**config.mk**
```make
export PLATFORM = asap7
export DESIGN_NAME = input_conditioner
export DESIGN_NICKNAME = d
export VERILOG_FILES = /design/src/rtl/input_conditioner.sv
export SDC_FILE = /design/constraint.sdc
export NUM_CORES = 1
export LEC_CHECK = 0
export ABC_AREA = 1
export BUFFER_PORTS_ARGS = -buffer_cell BUFx3_ASAP7_75t_R
export CORE_UTILIZATION = 35
export CORNER = BC
export DETAILED_ROUTE_END_ITERATION = 8
export GPL_TIMING_DRIVEN = 0
export PLACE_DENSITY = 0.53
export SETUP_SLACK_MARGIN = 50.0
export SLEW_MARGIN = 10
export SYNTH_ARGS = -nofsm -noshare
export SYNTH_HDL_FRONTEND = slang
export SYNTH_SLANG_ARGS = --single-unit
```
**constraint.sdc**
```tcl
# times in ps, capacitances in fF
create_clock -name clk -period 250 [get_ports clk]
set_input_delay 62.5 -clock clk [delete_from_list [all_inputs] [get_ports clk]]
set_output_delay 62.5 -clock clk [all_outputs]
set_load 5 [all_outputs]
```
**src/rtl/input_conditioner.sv**
```systemverilog
// input_conditioner
//   Conditions six raw push buttons into debounced levels, single-cycle press
//   pulses and a small command queue of button codes with auto-repeat.
//
// Ports
//   clk, rst_n            system clock, asynchronous active-low reset
//   left .. rotate_right  raw asynchronous buttons, codes 0..5 in that order
//   btn_level[5:0]        debounced stable level per button
//   btn_press[5:0]        one-cycle pulse on each debounced rising edge
//   cmd_valid             queue non-empty
//   cmd_data[2:0]         button code at the queue head
//   cmd_ready             consumer accepts the head entry
//   cmd_count[2:0]        queue occupancy, 0..4
//   cmd_dropped           sticky: an event was merged into a still-pending one
module input_conditioner #(
  parameter int DEBOUNCE_CYCLES = 1000000,
  parameter int REPEAT_DELAY    = 25000000,
  parameter int REPEAT_PERIOD   = 5000000
) (
  input  logic       clk,
  input  logic       rst_n,
  input  logic       left,
  input  logic       right,
  input  logic       up,
  input  logic       down,
  input  logic       rotate_left,
  input  logic       rotate_right,
  output logic [5:0] btn_level,
  output logic [5:0] btn_press,
  output logic       cmd_valid,
  output logic [2:0] cmd_data,
  input  logic       cmd_ready,
  output logic [2:0] cmd_count,
  output logic       cmd_dropped
);

  localparam int NB     = 6;
  localparam int NR     = 4;
  localparam int DB_W   = $clog2(DEBOUNCE_CYCLES);
  localparam int RP_MAX = (REPEAT_DELAY > REPEAT_PERIOD) ? REPEAT_DELAY : REPEAT_PERIOD;
  localparam int RP_W   = $clog2(RP_MAX + 1);

  localparam logic [DB_W-1:0] DB_LAST  = DB_W'(DEBOUNCE_CYCLES - 1);
  localparam logic [DB_W-1:0] DB_ONE   = DB_W'(1);
  localparam logic [RP_W-1:0] RP_FIRST = RP_W'(REPEAT_DELAY);
  localparam logic [RP_W-1:0] RP_NEXT  = RP_W'(REPEAT_PERIOD);
  localparam logic [RP_W-1:0] RP_ONE   = RP_W'(1);

  logic [NB-1:0]   raw, sync1, sync2, stable;
  logic [DB_W-1:0] db_cnt [NB];
  logic [RP_W-1:0] rep_cnt [NR];
  logic [NR-1:0]   rep_phase;
  logic [NR-1:0]   rep_hit;
  logic [NB-1:0]   event_vec, pending, grant;
  logic [2:0]      grant_code;
  logic            push, pop, push_ok;
  logic [2:0]      fifo_mem [4];
  logic [1:0]      wr_ptr, rd_ptr;

  assign raw = {rotate_right, rotate_left, down, up, right, left};

  // Two-flop synchronizer on every raw button.
  always_ff @(posedge clk or negedge rst_n) begin
    if (!rst_n) begin
      sync1 <= '0;
      sync2 <= '0;
    end else begin
      sync1 <= raw;
      sync2 <= sync1;
    end
  end

  // Per-button debounce: the counter only runs while the synchronized input
  // disagrees with the stable value, so any bounce back restarts the wait.
  always_ff @(posedge clk or negedge rst_n) begin
    if (!rst_n) begin
      stable <= '0;
      for (int i = 0; i < NB; i++) db_cnt[i] <= '0;
    end else begin
      for (int i = 0; i < NB; i++) begin
        if (sync2[i] == stable[i]) begin
          db_cnt[i] <= '0;
        end else if (db_cnt[i] == DB_LAST) begin
          stable[i] <= ~stable[i];
          db_cnt[i] <= '0;
        end else begin
          db_cnt[i] <= db_cnt[i] + DB_ONE;
        end
      end
    end
  end

  // Level is the registered stable value; press marks the first cycle the
  // level reads 1, so both appear together.
  always_ff @(posedge clk or negedge rst_n) begin
    if (!rst_n) begin
      btn_level <= '0;
      btn_press <= '0;
    end else begin
      btn_level <= stable;
      btn_press <= stable & ~btn_level;
    end
  end

  // Auto-repeat for codes 0..3. The counter reads k on the k-th cycle after
  // the press cycle; after the first hit it restarts at 1 so the next hit
  // lands exactly REPEAT_PERIOD cycles later.
  always_comb begin
    rep_hit = '0;
    for (int i = 0; i < NR; i++) begin
      rep_hit[i] = btn_level[i] &&
                   (rep_cnt[i] == (rep_phase[i] ? RP_NEXT : RP_FIRST));
    end
  end

  always_ff @(posedge clk or negedge rst_n) begin
    if (!rst_n) begin
      rep_phase <= '0;
      for (int i = 0; i < NR; i++) rep_cnt[i] <= '0;
    end else begin
      for (int i = 0; i < NR; i++) begin
        if (!btn_level[i]) begin
          rep_cnt[i]   <= '0;
          rep_phase[i] <= 1'b0;
        end else if (rep_hit[i]) begin
          rep_cnt[i]   <= RP_ONE;
          rep_phase[i] <= 1'b1;
        end else begin
          rep_cnt[i] <= rep_cnt[i] + RP_ONE;
        end
      end
    end
  end

  assign event_vec = btn_press | {2'b00, rep_hit};

  assign cmd_valid = (cmd_count != 3'd0);
  assign pop       = cmd_valid & cmd_ready;
  assign push_ok   = (cmd_count != 3'd4) | pop;
  assign cmd_data  = fifo_mem[rd_ptr];

  // Fixed-priority arbiter: lowest pending code wins. Scanning downward lets
  // the lowest set index overwrite any higher one.
  always_comb begin
    grant      = '0;
    grant_code = '0;
    push       = 1'b0;
    if (push_ok) begin
      for (int i = NB - 1; i >= 0; i--) begin
        if (pending[i]) begin
          grant      = '0;
          grant[i]   = 1'b1;
          grant_code = 3'(i);
          push       = 1'b1;
        end
      end
    end
  end

  // Pending bits: a new event overrides a same-cycle arbiter clear. An event
  // landing on an already-pending bit is merged and flagged.
  always_ff @(posedge clk or negedge rst_n) begin
    if (!rst_n) begin
      pending     <= '0;
      cmd_dropped <= 1'b0;
    end else begin
      pending <= (pending & ~grant) | event_vec;
      if (|(event_vec & pending)) cmd_dropped <= 1'b1;
    end
  end

  // Four-entry FIFO. Storage is cleared on reset so the head reads code 0
  // while empty after reset.
  always_ff @(posedge clk or negedge rst_n) begin
    if (!rst_n) begin
      wr_ptr    <= '0;
      rd_ptr    <= '0;
      cmd_count <= '0;
      for (int i = 0; i < 4; i++) fifo_mem[i] <= '0;
    end else begin
      if (push) begin
        fifo_mem[wr_ptr] <= grant_code;
        wr_ptr           <= wr_ptr + 2'd1;
      end
      if (pop) rd_ptr <= rd_ptr + 2'd1;
      case ({push, pop})
        2'b10:   cmd_count <= cmd_count + 3'd1;
        2'b01:   cmd_count <= cmd_count - 3'd1;
        default: cmd_count <= cmd_count;
      endcase
    end
  end

endmodule
```
==> metrics, run 1 <==
status=complete, but fails checks; violated checks=negative setup slack; WL per Instance=between 1.5 and 2 µm; TritonRoute pass-1 iters=4; worst min path class=in -> reg; Non-Filler Instances=approximately 2300; CTS Buf Count=17; layout cell share with drive strength beyond 1=24.1%; largest net degree at the start of global routing=95; Rel. slew slack=55.8%; Hold Path Cell Cnt=2; Cell Pwr Density=10700 nW/µm²; final worst-path cycle share=104%; min-delay src=up; initial drt markers=around 260; Pins Over Slew Limit=0; critical path arrival=a little under 200 ps; hold slack=~2.8 ps; hold endpoint=sync1[2]; Fmax achieved=3840 MHz; Hold Vio Cnt, Final=0; post-DP HPWL=around 2700 µm; Inst Count DP=between 2000 and 2500; Area Growth Syn to Fin=21.6%; M2 WL=about 1600 µm; cell row count=93; critical path class=reg -> out; final core utilization=43.0%; All-Layer GR Usage=under 10%; sequential-to-total area share from yosys stat=approximately 47%; die area=746 µm²; Startpoint Class=flop; die outline width=between 20 and 30 µm; CTS root buf=BUFx8; first-pass GRT wire length=between 6000 and 7000 µm; DRC viols=0; WP data required=between 150 and 200 ps; min Tclk post-route=around 260 ps; IO Count=29; unrepaired setup endpoints after global routing=yes; Max Cap Viol=0; TritonCTS clock tree=built; Synth Warn #=1; H-tree depth=1; wire length on M4=about 180 µm; Initial Util=35.3%; R2R setup slack=between 30 and 40 ps; Least-Margin Pin Slew=~140 ps; GRT overflow=0; syn_area_per_cell=0.142 µm²; Worst R2R Start=btn_level[2]; number of buffers added on ports=28; # clock sinks=280; GPL Wtd Cong=0.544; CP Max Fanout=6; vias in the first global route=13200; Reg2Reg Depth=11; Post-Syn Instances=about 1600; Finished Cell Area=about 270 µm²; Peak VDD IR=6500 µV; post-route ant nets=0; # setup viols final=3; M3 wire len=between 1500 and 2000 µm; Unique masters post-synth=35; Die H=27.3 µm; CTS max path bufs=3; most frequent cells in the layout=280 x DFFASRHQNx1, 280 x TIEHIx1, 243 x INVx1; CORE AREA=between 600 and 700 µm²; DRT Wirelength=slightly below 4000 µm; Reg clk slew, reported paths=19 ps; insertion delay to the later sink of the worst-skew pair=~67 ps; Setup WS post-layout=-10.1 ps; DR vias/cell=about 6.2; Pleak=~140 nW; setup TNS=-27.2 ps; n_diodes=0; #FFs+latches synth=280; clk_skew=7.02 ps; final layout net count=~2100; CP Capture Type=primary output; r2r endpoint=rep_cnt[33]; DP Area=between 200 and 250 µm²; Vias=about 14000; cell area after synthesis=224 µm²
-- metal layers --
layer,track usage (%),part of all wire [%],up-vias
M6,0,0,0
M1,-,-,5750
M5,0.898,1.8,0
M4,1.05,4.7,38
M2,15.4,43,8218
M3,13.0,51,367
M7,0,0,-
-- final cells by class --
cell class                 count  area, µm²
clock buffer                  27       6.33
sequential                   280        106
multi-input combinational   1019        107
tie                          280       12.2
tap                          233       6.79
buffer                        15       1.65
fill                        3231        362
inverter                     272       12.7
clock inverter                 3      0.335
timing repair buffer         201       19.3
-- cell usage after synthesis --
cell	n	area [µm²]
AND2x2	57	4.99
AND2x4	3	0.437
AND3x1	139	12.2
AND3x2	2	0.204
AND3x4	1	0.204
AND4x1	20	2.04
AND5x1	2	0.233
AO21x1	71	6.21
AO21x2	2	0.204
AOI21x1	71	8.28
AOI221x1	1	0.204
BUFx2	12	0.875
BUFx3	3	0.262
DFFASRHQNx1	280	106
INVx1	261	11.4
INVx2	8	0.467
INVx3	3	0.219
NAND2x1	183	16.0
NAND2x2	12	1.75
NAND3x1	32	5.13
NAND3x2	8	2.33
NOR2x1	188	16.4
NOR2x2	21	3.06
NOR3x1	24	3.85
NOR3x2	1	0.292
OA21x2	44	4.49
OAI21x1	55	6.42
OAI22x1	1	0.146
OR2x2	11	0.962
OR3x1	8	0.700
OR4x1	25	2.55
OR5x1	1	0.117
TIEHIx1	1	0.0437
XNOR2x2	2	0.321
XOR2x2	32	5.13
-- critical path, stage by stage, from the launching register on --
cell and delay, ps:
DFFASRHQNx1 47, BUFx3 21, AO21x1 16, AO21x1 17, NAND2x1 10, BUFx3 18
-- power by group --
part	switching (mW)	internal, mW
logic	0.296	0.249
clock network	0.610	0.704
registers	0.0374	1.03
-- how the worst max path moves through the flow --
stage	to	slack, ps	startpoint	depth (start not counted)
6_report	cmd_data[0]	-10	rd_ptr[1]	5
4_1_cts	cmd_data[1]	-23	rd_ptr[0]	5
3_5_place_dp	rep_cnt[45]	29	btn_level[2]	9
5_1_grt	cmd_data[1]	-20	rd_ptr[1]	5
2_1_floorplan	db_cnt[78]	51	db_cnt[60]	9
3_3_place_gp	rep_cnt[36]	-90	rst_n	1
-- cell families after synthesis --
kind of cell              after synthesis  share of synthesized area, %
buffers and inverters                 287                          5.90
and+or+nand+nor                       738                          32.8
AOI/OAI and AO/OA                     245                          11.6
DFF                                   280                          47.3
xor gates and xnor gates               34                          2.43
other                                   1                        0.0195
-- through the flow --
stage          total power, mW  worst slack, ps
6_report                  2.93            -10.1
2_1_floorplan             1.42             50.7
5_1_grt                   3.05            -19.9
3_3_place_gp              1.53            -90.2
3_5_place_dp              1.54             29.4
4_1_cts                   2.93            -23.1
-- flip-flops by register name, indices dropped and copies added, names as in the netlist --
register	count
db_cnt	120
rep_cnt	100
fifo_mem	12
btn_level	6
btn_press	6
pending	6
stable	6
sync1	6
sync2	6
rep_phase	4
cmd_count	3
rd_ptr	2
wr_ptr	2
cmd_dropped	1
-- timing repair --
item	in CTS	in global routing
setup endpoints to repair	100	117
pin swaps	41	85
hold buffers	8	4
cloned	2	1
setup buffers	83	74
gates resized for setup	77	42
hold endpoints to repair	11	4
Power figures use the tool's default switching activity.
==> inputs of run 2 (changes only) <==
--- a/config.mk
+++ b/config.mk
@@ -12,7 +12,7 @@
 export DETAILED_ROUTE_END_ITERATION = 8
 export GPL_TIMING_DRIVEN = 0
 export PLACE_DENSITY = 0.53
-export SETUP_SLACK_MARGIN = 50.0
+export SETUP_SLACK_MARGIN = 10.0
 export SLEW_MARGIN = 10
 export SYNTH_ARGS = -nofsm -noshare
 export SYNTH_HDL_FRONTEND = slang
==> run 2 against run 1 <==
Compared with the run above: the flow still finishes with violations (negative setup slack); flip-flop and latch count stayed put; die area stayed put; clock-buffer cell count stayed put; highest routed layer unchanged; wire length is 4.2% lower; hold slack better by 3.1 ps; clock skew is 0.58 ps lower.
==> metrics, run 2 (synthesis results as in run 1) <==
CTS Buf Count=17 (unchanged); Reg clk slew, reported paths=15 ps (-4 ps); Flop pwr share=37.5% (+0.9 points); Peak VDD IR=5980 µV (-8.0%); busiest grt layer=M2; switching share of power=32.4% (+0.20 points); WP data required=188 ps (about the same); critical path arrival=197 ps (about the same); min Tclk post-route=260 ps (-0.215 ps); status=complete, but fails checks; worst min path class=in -> reg; GR Layer Usage M3=12.5% (-0.54 points); CTS root buf=BUFx8; post-DP HPWL=2670 µm (unchanged); # setup viols final=3 (unchanged); clk_skew=6.44 ps (-0.582 ps); die area=746 µm² (unchanged); post-route ant nets=0 (unchanged); Pleak=115 nW (-18%); Hold Vio Cnt, Final=0 (unchanged); clock power share=46.1% (+1.3 points); TritonRoute pass-1 iters=4 (unchanged); largest net degree at the start of global routing=95 (unchanged); DR vias/cell=6.27 (+1.6%); vias in the first global route=12800 (-3.3%); Pins Over Slew Limit=0 (unchanged); WL per Instance=1.69 µm (+2.5%); max FFs per register=120 (unchanged); Comb pwr share=16.3% (-2.3 points); IO Count=29 (unchanged); DRT Wirelength=3690 µm (-4.2%); Cell Pwr Density=11200 nW/µm² (+4.1%); CTS max path bufs=3 (unchanged); setup TNS=-28.2 ps (-0.948 ps); die outline width=27.3 µm (unchanged); n_diodes=0 (unchanged); Vias=13700 (-5.0%); GPL Wtd Cong=0.544 (unchanged); CORE AREA=635 µm² (unchanged); Top reg by flops=db_cnt; number of buffers added on ports=28 (unchanged); All-Layer GR Usage=6.02% (-0.21 points); Fmax achieved=3850 MHz (about the same); hold slack=5.93 ps (+3.15 ps); final worst-path cycle share=104% (about the same); most frequent cells in the layout=280 x DFFASRHQNx1, 280 x TIEHIx1, 256 x INVx1; Max Cap Viol=0 (unchanged); Startpoint Class=flop; CP Max Fanout=6 (unchanged); cell row count=93 (unchanged); unrepaired setup endpoints after global routing=yes; H-tree depth=1 (unchanged); CP Capture Type=primary output; filler instances=3169 (-1.9%); Rel. slew slack=55.2% (-0.65 points); violated checks=negative setup slack; grt M4 use=1.05% (+0.0052 points); first-pass GRT wire length=6110 µm (-3.2%); layout cell share with drive strength beyond 1=15.8% (-8.2 points); GRT overflow=0 (unchanged); Initial Util=35.3% (unchanged); critical path class=reg -> out; Area Growth Syn to Fin=13.8%; Die H=27.3 µm (unchanged); P_sw=924 µW (-2.0%); insertion delay to the later sink of the worst-skew pair=66 ps (about the same); # clock sinks=280 (unchanged); initial drt markers=326 (+27%); Setup WS post-layout=-9.87 ps (+0.215 ps); final layout net count=1943 (-7.3%); TritonCTS clock tree=built; GR Layer Usage M2=14.9% (-0.46 points); P_int=1.93 mW (-2.9%); DRC viols=0 (unchanged); Least-Margin Pin Slew=143 ps (+2.09 ps); top flop regs=db_cnt x120, rep_cnt x100, fifo_mem x12
## run 2: cell count changes in the layout (fill, tap and decap cells not counted), moves of 11 or more
cell / previous run / this run
NAND2x2: 27 / 12
BUFx3: 166 / 39
NOR2x2: 34 / 21
BUFx6f: 26 / 0
NAND2x1: 168 / 183
NOR2x1: 177 / 188
INVx1: 243 / 256
## run 2: final timing paths
| path | start | end | slack (ps) | depth (start not counted) |
|---|---|---|---|---|
| setup / recovery | rd_ptr[1] | cmd_data[0] | -10 | 5 |
| hold / removal | up | sync1[2] | 6 | 2 |
| setup reg to reg | db_cnt[60] | db_cnt[78] | 35 | 9 |
| hold reg to reg | sync1[1] | sync2[1] | 30 | 1 |
| max in group asynchronous | rst_n | rep_cnt[36] | 121 | 4 |
| min in group asynchronous | rst_n | db_cnt[14] | 12 | 2 |
## run 2: power by group through the flow
stage / clock, mW / combinational, mW / sequential [mW]
floorplan: 0 / 0.318 / 1.10
global placement: 0 / 0.425 / 1.11
detailed placement: 0 / 0.434 / 1.10
CTS: 1.35 / 0.455 / 1.07
global route: 1.40 / 0.493 / 1.07
finish: 1.32 / 0.466 / 1.07
## run 2: repair_timing
| item | in CTS | in global routing |
|---|---|---|
| setup endpoints to repair | 7 | 6 |
| gates resized for setup | 6 | 4 |
| endpoints found under the hold margin | 11 | 4 |
| hold buffers | 8 | 4 |
| pin swaps | 3 | 0 |
| setup buffers | 3 | 5 |
## run 2: stage by stage
step / total power [mW] / area, µm² / std cells / utilization [%] / worst slack (ps)
floorplan: 1.42 / 237 / 1864 / - / 50.7
global placement: 1.53 / 246 / 2125 / 38.7 / -90.2
detailed placement: 1.54 / 247 / 2128 / 38.9 / 29.4
CTS: 2.88 / 254 / 2169 / 40.1 / -23.1
global route: 2.97 / 255 / 2178 / 40.2 / -20.0
finish: 2.86 / 255 / 2178 / 40.2 / -9.87
## run 2: area by class of cell
cell class | instances | area, µm² | share of cell area, %
clock inverters | 3 | 0.335 | 0.131
repair buffers | 51 | 5.07 | 1.99
inverters | 272 | 12.2 | 4.78
well taps | 233 | 6.79 | 2.66
multi-input cells | 1017 | 105 | 41.1
plain buffers | 15 | 1.20 | 0.468
clock buffers | 27 | 6.33 | 2.48
flip-flops and latches | 280 | 106 | 41.6
tie cells | 280 | 12.2 | 4.80
## run 2: per-layer routing
layer | up-vias | wire (µm)
M7 | - | 0
M6 | 0 | 0
M5 | 0 | 70
M4 | 41 | 176
M3 | 360 | 1830
M2 | 7808 | 1600
M1 | 5447 | -
## run 2: critical path: stages, from the launching register on
cell,delay [ps]
DFFASRHQNx1,47
BUFx3,21
AO21x1,16
AO21x1,17
NAND2x1,10
BUFx3,18
==> inputs of run 3 (changes only) <==
--- a/config.mk
+++ b/config.mk
@@ -7,6 +7,7 @@
 export LEC_CHECK = 0
 export ABC_AREA = 1
 export BUFFER_PORTS_ARGS = -buffer_cell BUFx3_ASAP7_75t_R
+export CORE_ASPECT_RATIO = 1.4
 export CORE_UTILIZATION = 35
 export CORNER = BC
 export DETAILED_ROUTE_END_ITERATION = 8
==> run 3 against run 2 <==
Compared with the run above: final cell count down 0.64%; via count up 0.44%; largest cell class unchanged; largest power group unchanged; sequential share of layout area up 0.10 points; register-to-register slack worse by 4 ps; first-iteration DRC count down 40%; cell area down 0.24%; fmax down 0.60%; hold slack worse by 1.5 ps; total power down 1.0%; the run still ends with negative setup slack unresolved; core utilization about the same; clock power down 3%; global-route usage down 0.057 points.
==> metrics, run 3 (synthesis results as in run 1) <==
status=complete, but fails checks; violated checks=negative setup slack; Setup WS post-layout=-11.4 ps (-1.56 ps); Reg clk slew, reported paths=14 ps (about the same); Finished Cell Area=255 µm² (-0.24%); CTS max path bufs=3 (unchanged); initial drt markers=197 (-40%); final layout net count=1944 (+0.051%); R2R setup slack=31 ps (-4 ps); Hold Path Cell Cnt=2 (unchanged); Max Cap Viol=0 (unchanged); Vias=13700 (+0.44%); H-tree depth=1 (unchanged); unrepaired setup endpoints after global routing=yes; Top reg by flops=db_cnt; final worst-path cycle share=105% (+0.62 points); GR Layer Usage M2=13.4% (-1.5 points); clk_skew=7.01 ps (+0.570 ps); most frequent cells in the layout=280 x DFFASRHQNx1, 280 x TIEHIx1, 257 x INVx1; WL per Instance=1.69 µm (about the same); CORE AREA=634 µm² (-0.17%); worst min path class=in -> reg; Area Growth Syn to Fin=13.5%; # clock sinks=280 (unchanged); CP Max Fanout=4 (-2); slowest CP cell=DFFASRHQNx1; n_diodes=0 (unchanged); P_int=1.90 mW (-1.5%); Flop pwr share=37.9% (+0.4 points); Setup WS pre-CTS=30.8 ps (+1.46 ps); GR Layer Usage M3=13.5% (+1.1 points); Fmax achieved=3830 MHz (-0.60%); post-DP HPWL=2680 µm (+0.28%); DRC viols=0 (unchanged); CP bufs+invs=2 (unchanged); Rel. slew slack=29.4% (-26 points); Hold Vio Cnt, Final=0 (unchanged); post-route ant nets=0 (unchanged); Pins Over Slew Limit=0 (unchanged); TritonRoute pass-1 iters=4 (unchanged); DP Area=246 µm² (-0.15%); critical path class=reg -> out; IO Count=29 (unchanged); vias in the first global route=13400 (+4.9%); hold endpoint=sync1[2]; P_sw=923 µW (-0.14%); All-Layer GR Usage=5.97% (-0.057 points); CTS Buf Count=17 (unchanged); top flop regs=db_cnt x120, rep_cnt x100, fifo_mem x12; Reg2Reg Depth=9 (unchanged); cell row count=110 (+18%); Overall Power=2.83 mW (-1.0%); Pleak=114 nW (-0.24%); min Tclk post-route=261 ps (+1.56 ps); TritonCTS clock tree=built; grt M4 use=0.799% (-0.25 points); CTS root buf=BUFx8; critical-path cell list=BUFx3, AO21x1, AO21x1, NAND2x1, BUFx3; critical path arrival=199 ps (+2 ps); min-delay src=up; DR vias/cell=6.34 (+1.1%); CP Capture Type=primary output; Cell Pwr Density=11100 nW/µm² (-0.81%); first-pass GRT wire length=6210 µm (+1.7%); die outline width=23.4 µm (-14%); Startpoint Class=flop; Worst R2R Start=db_cnt[60]; Comb pwr share=16.8% (+0.5 points); # setup viols final=3 (unchanged); die area=748 µm² (+0.19%); r2r endpoint=db_cnt[78]; cell family with most CP delay=flip-flops; DRT Wirelength=3660 µm (-0.73%); number of buffers added on ports=28 (unchanged); Inst Count DP=2115 (-0.61%); WP data required=188 ps (about the same); busiest grt layer=M3; Least-Margin Pin Slew=226 ps (+82.5 ps); switching share of power=32.7% (+0.30 points); hold slack=4.43 ps (-1.49 ps); Non-Filler Instances=2164 (-0.64%); max FFs per register=120 (unchanged); Die H=32.0 µm (+17%); Peak VDD IR=10700 µV (+78%); insertion delay to the later sink of the worst-skew pair=68 ps (about the same); GPL Wtd Cong=0.534 (-2.0%); Max stage delay on crit path=53 ps (+6 ps); GRT overflow=0 (unchanged); largest net degree at the start of global routing=95 (unchanged); Initial Util=35.4% (+0.060 points); clock power share=45.3% (-0.8 points); layout cell share with drive strength beyond 1=15.7% (-0.095 points)
-- run 3: worst reg2reg max path: stages, from the launching register on --
cell         delay (ps)
DFFASRHQNx1          53
NOR2x2               14
NAND2x2              17
NOR2x2               14
NAND2x2              17
NOR2x2               16
NAND2x2              22
NOR2x2               18
AO21x2               24
NOR2x2                7
-- run 3: metal layers --
layer  up-vias  wire (µm)
M7           -          0
M6           0          0
M5           0         57
M4          35        140
M3         288       2000
M2        7945       1460
M1        5448          -
-- run 3: stage by stage --
step	util [%]	TNS (ps)
final	40.2	-29.7
after global routing	40.2	-55.5
after CTS	40.2	-39.8
after detailed placement	38.9	0
after global placement	38.7	-18193
after floorplan	-	0
-- run 3: what timing repair did --
action / 4_1_cts / 5_1_grt
endpoints found under the hold margin: 12 / 0
pin swaps: 4 / 3
gates cloned: 0 / 0
setup buffers: 8 / 1
resized for setup: 8 / 1
hold buffers: 12 / 0
setup endpoints to repair: 7 / 5
-- run 3: area by class of cell --
| cell class | count | area, µm² |
|---|---|---|
| fill | 3200 | 379 |
| sequential | 280 | 106 |
| multi-input combinational | 1017 | 105 |
| tie | 280 | 12.2 |
| inverter | 272 | 12.2 |
| tap | 220 | 6.42 |
| clock buffer | 22 | 5.80 |
| timing repair buffer | 52 | 5.16 |
| buffer | 15 | 1.17 |
| clock inverter | 6 | 0.569 |
-- run 3: worst max path at each step --
stage                       startpoint          end  cells past startpoint
after detailed placement  btn_level[2]  rep_cnt[43]                      9
after floorplan             db_cnt[60]   db_cnt[78]                      9
after global routing         rd_ptr[1]  cmd_data[0]                      5
after CTS                    rd_ptr[1]  cmd_data[0]                      5
final                        rd_ptr[1]  cmd_data[0]                      5
after global placement           rst_n   rep_cnt[3]                      1
-- run 3: power groups by stage --
stage          clock network, mW  logic [mW]  registers (mW)
5_1_grt                     1.36       0.500            1.07
4_1_cts                     1.31       0.471            1.07
2_1_floorplan                  0       0.318            1.10
3_5_place_dp                   0       0.424            1.10
6_report                    1.28       0.475            1.07
3_3_place_gp                   0       0.413            1.11
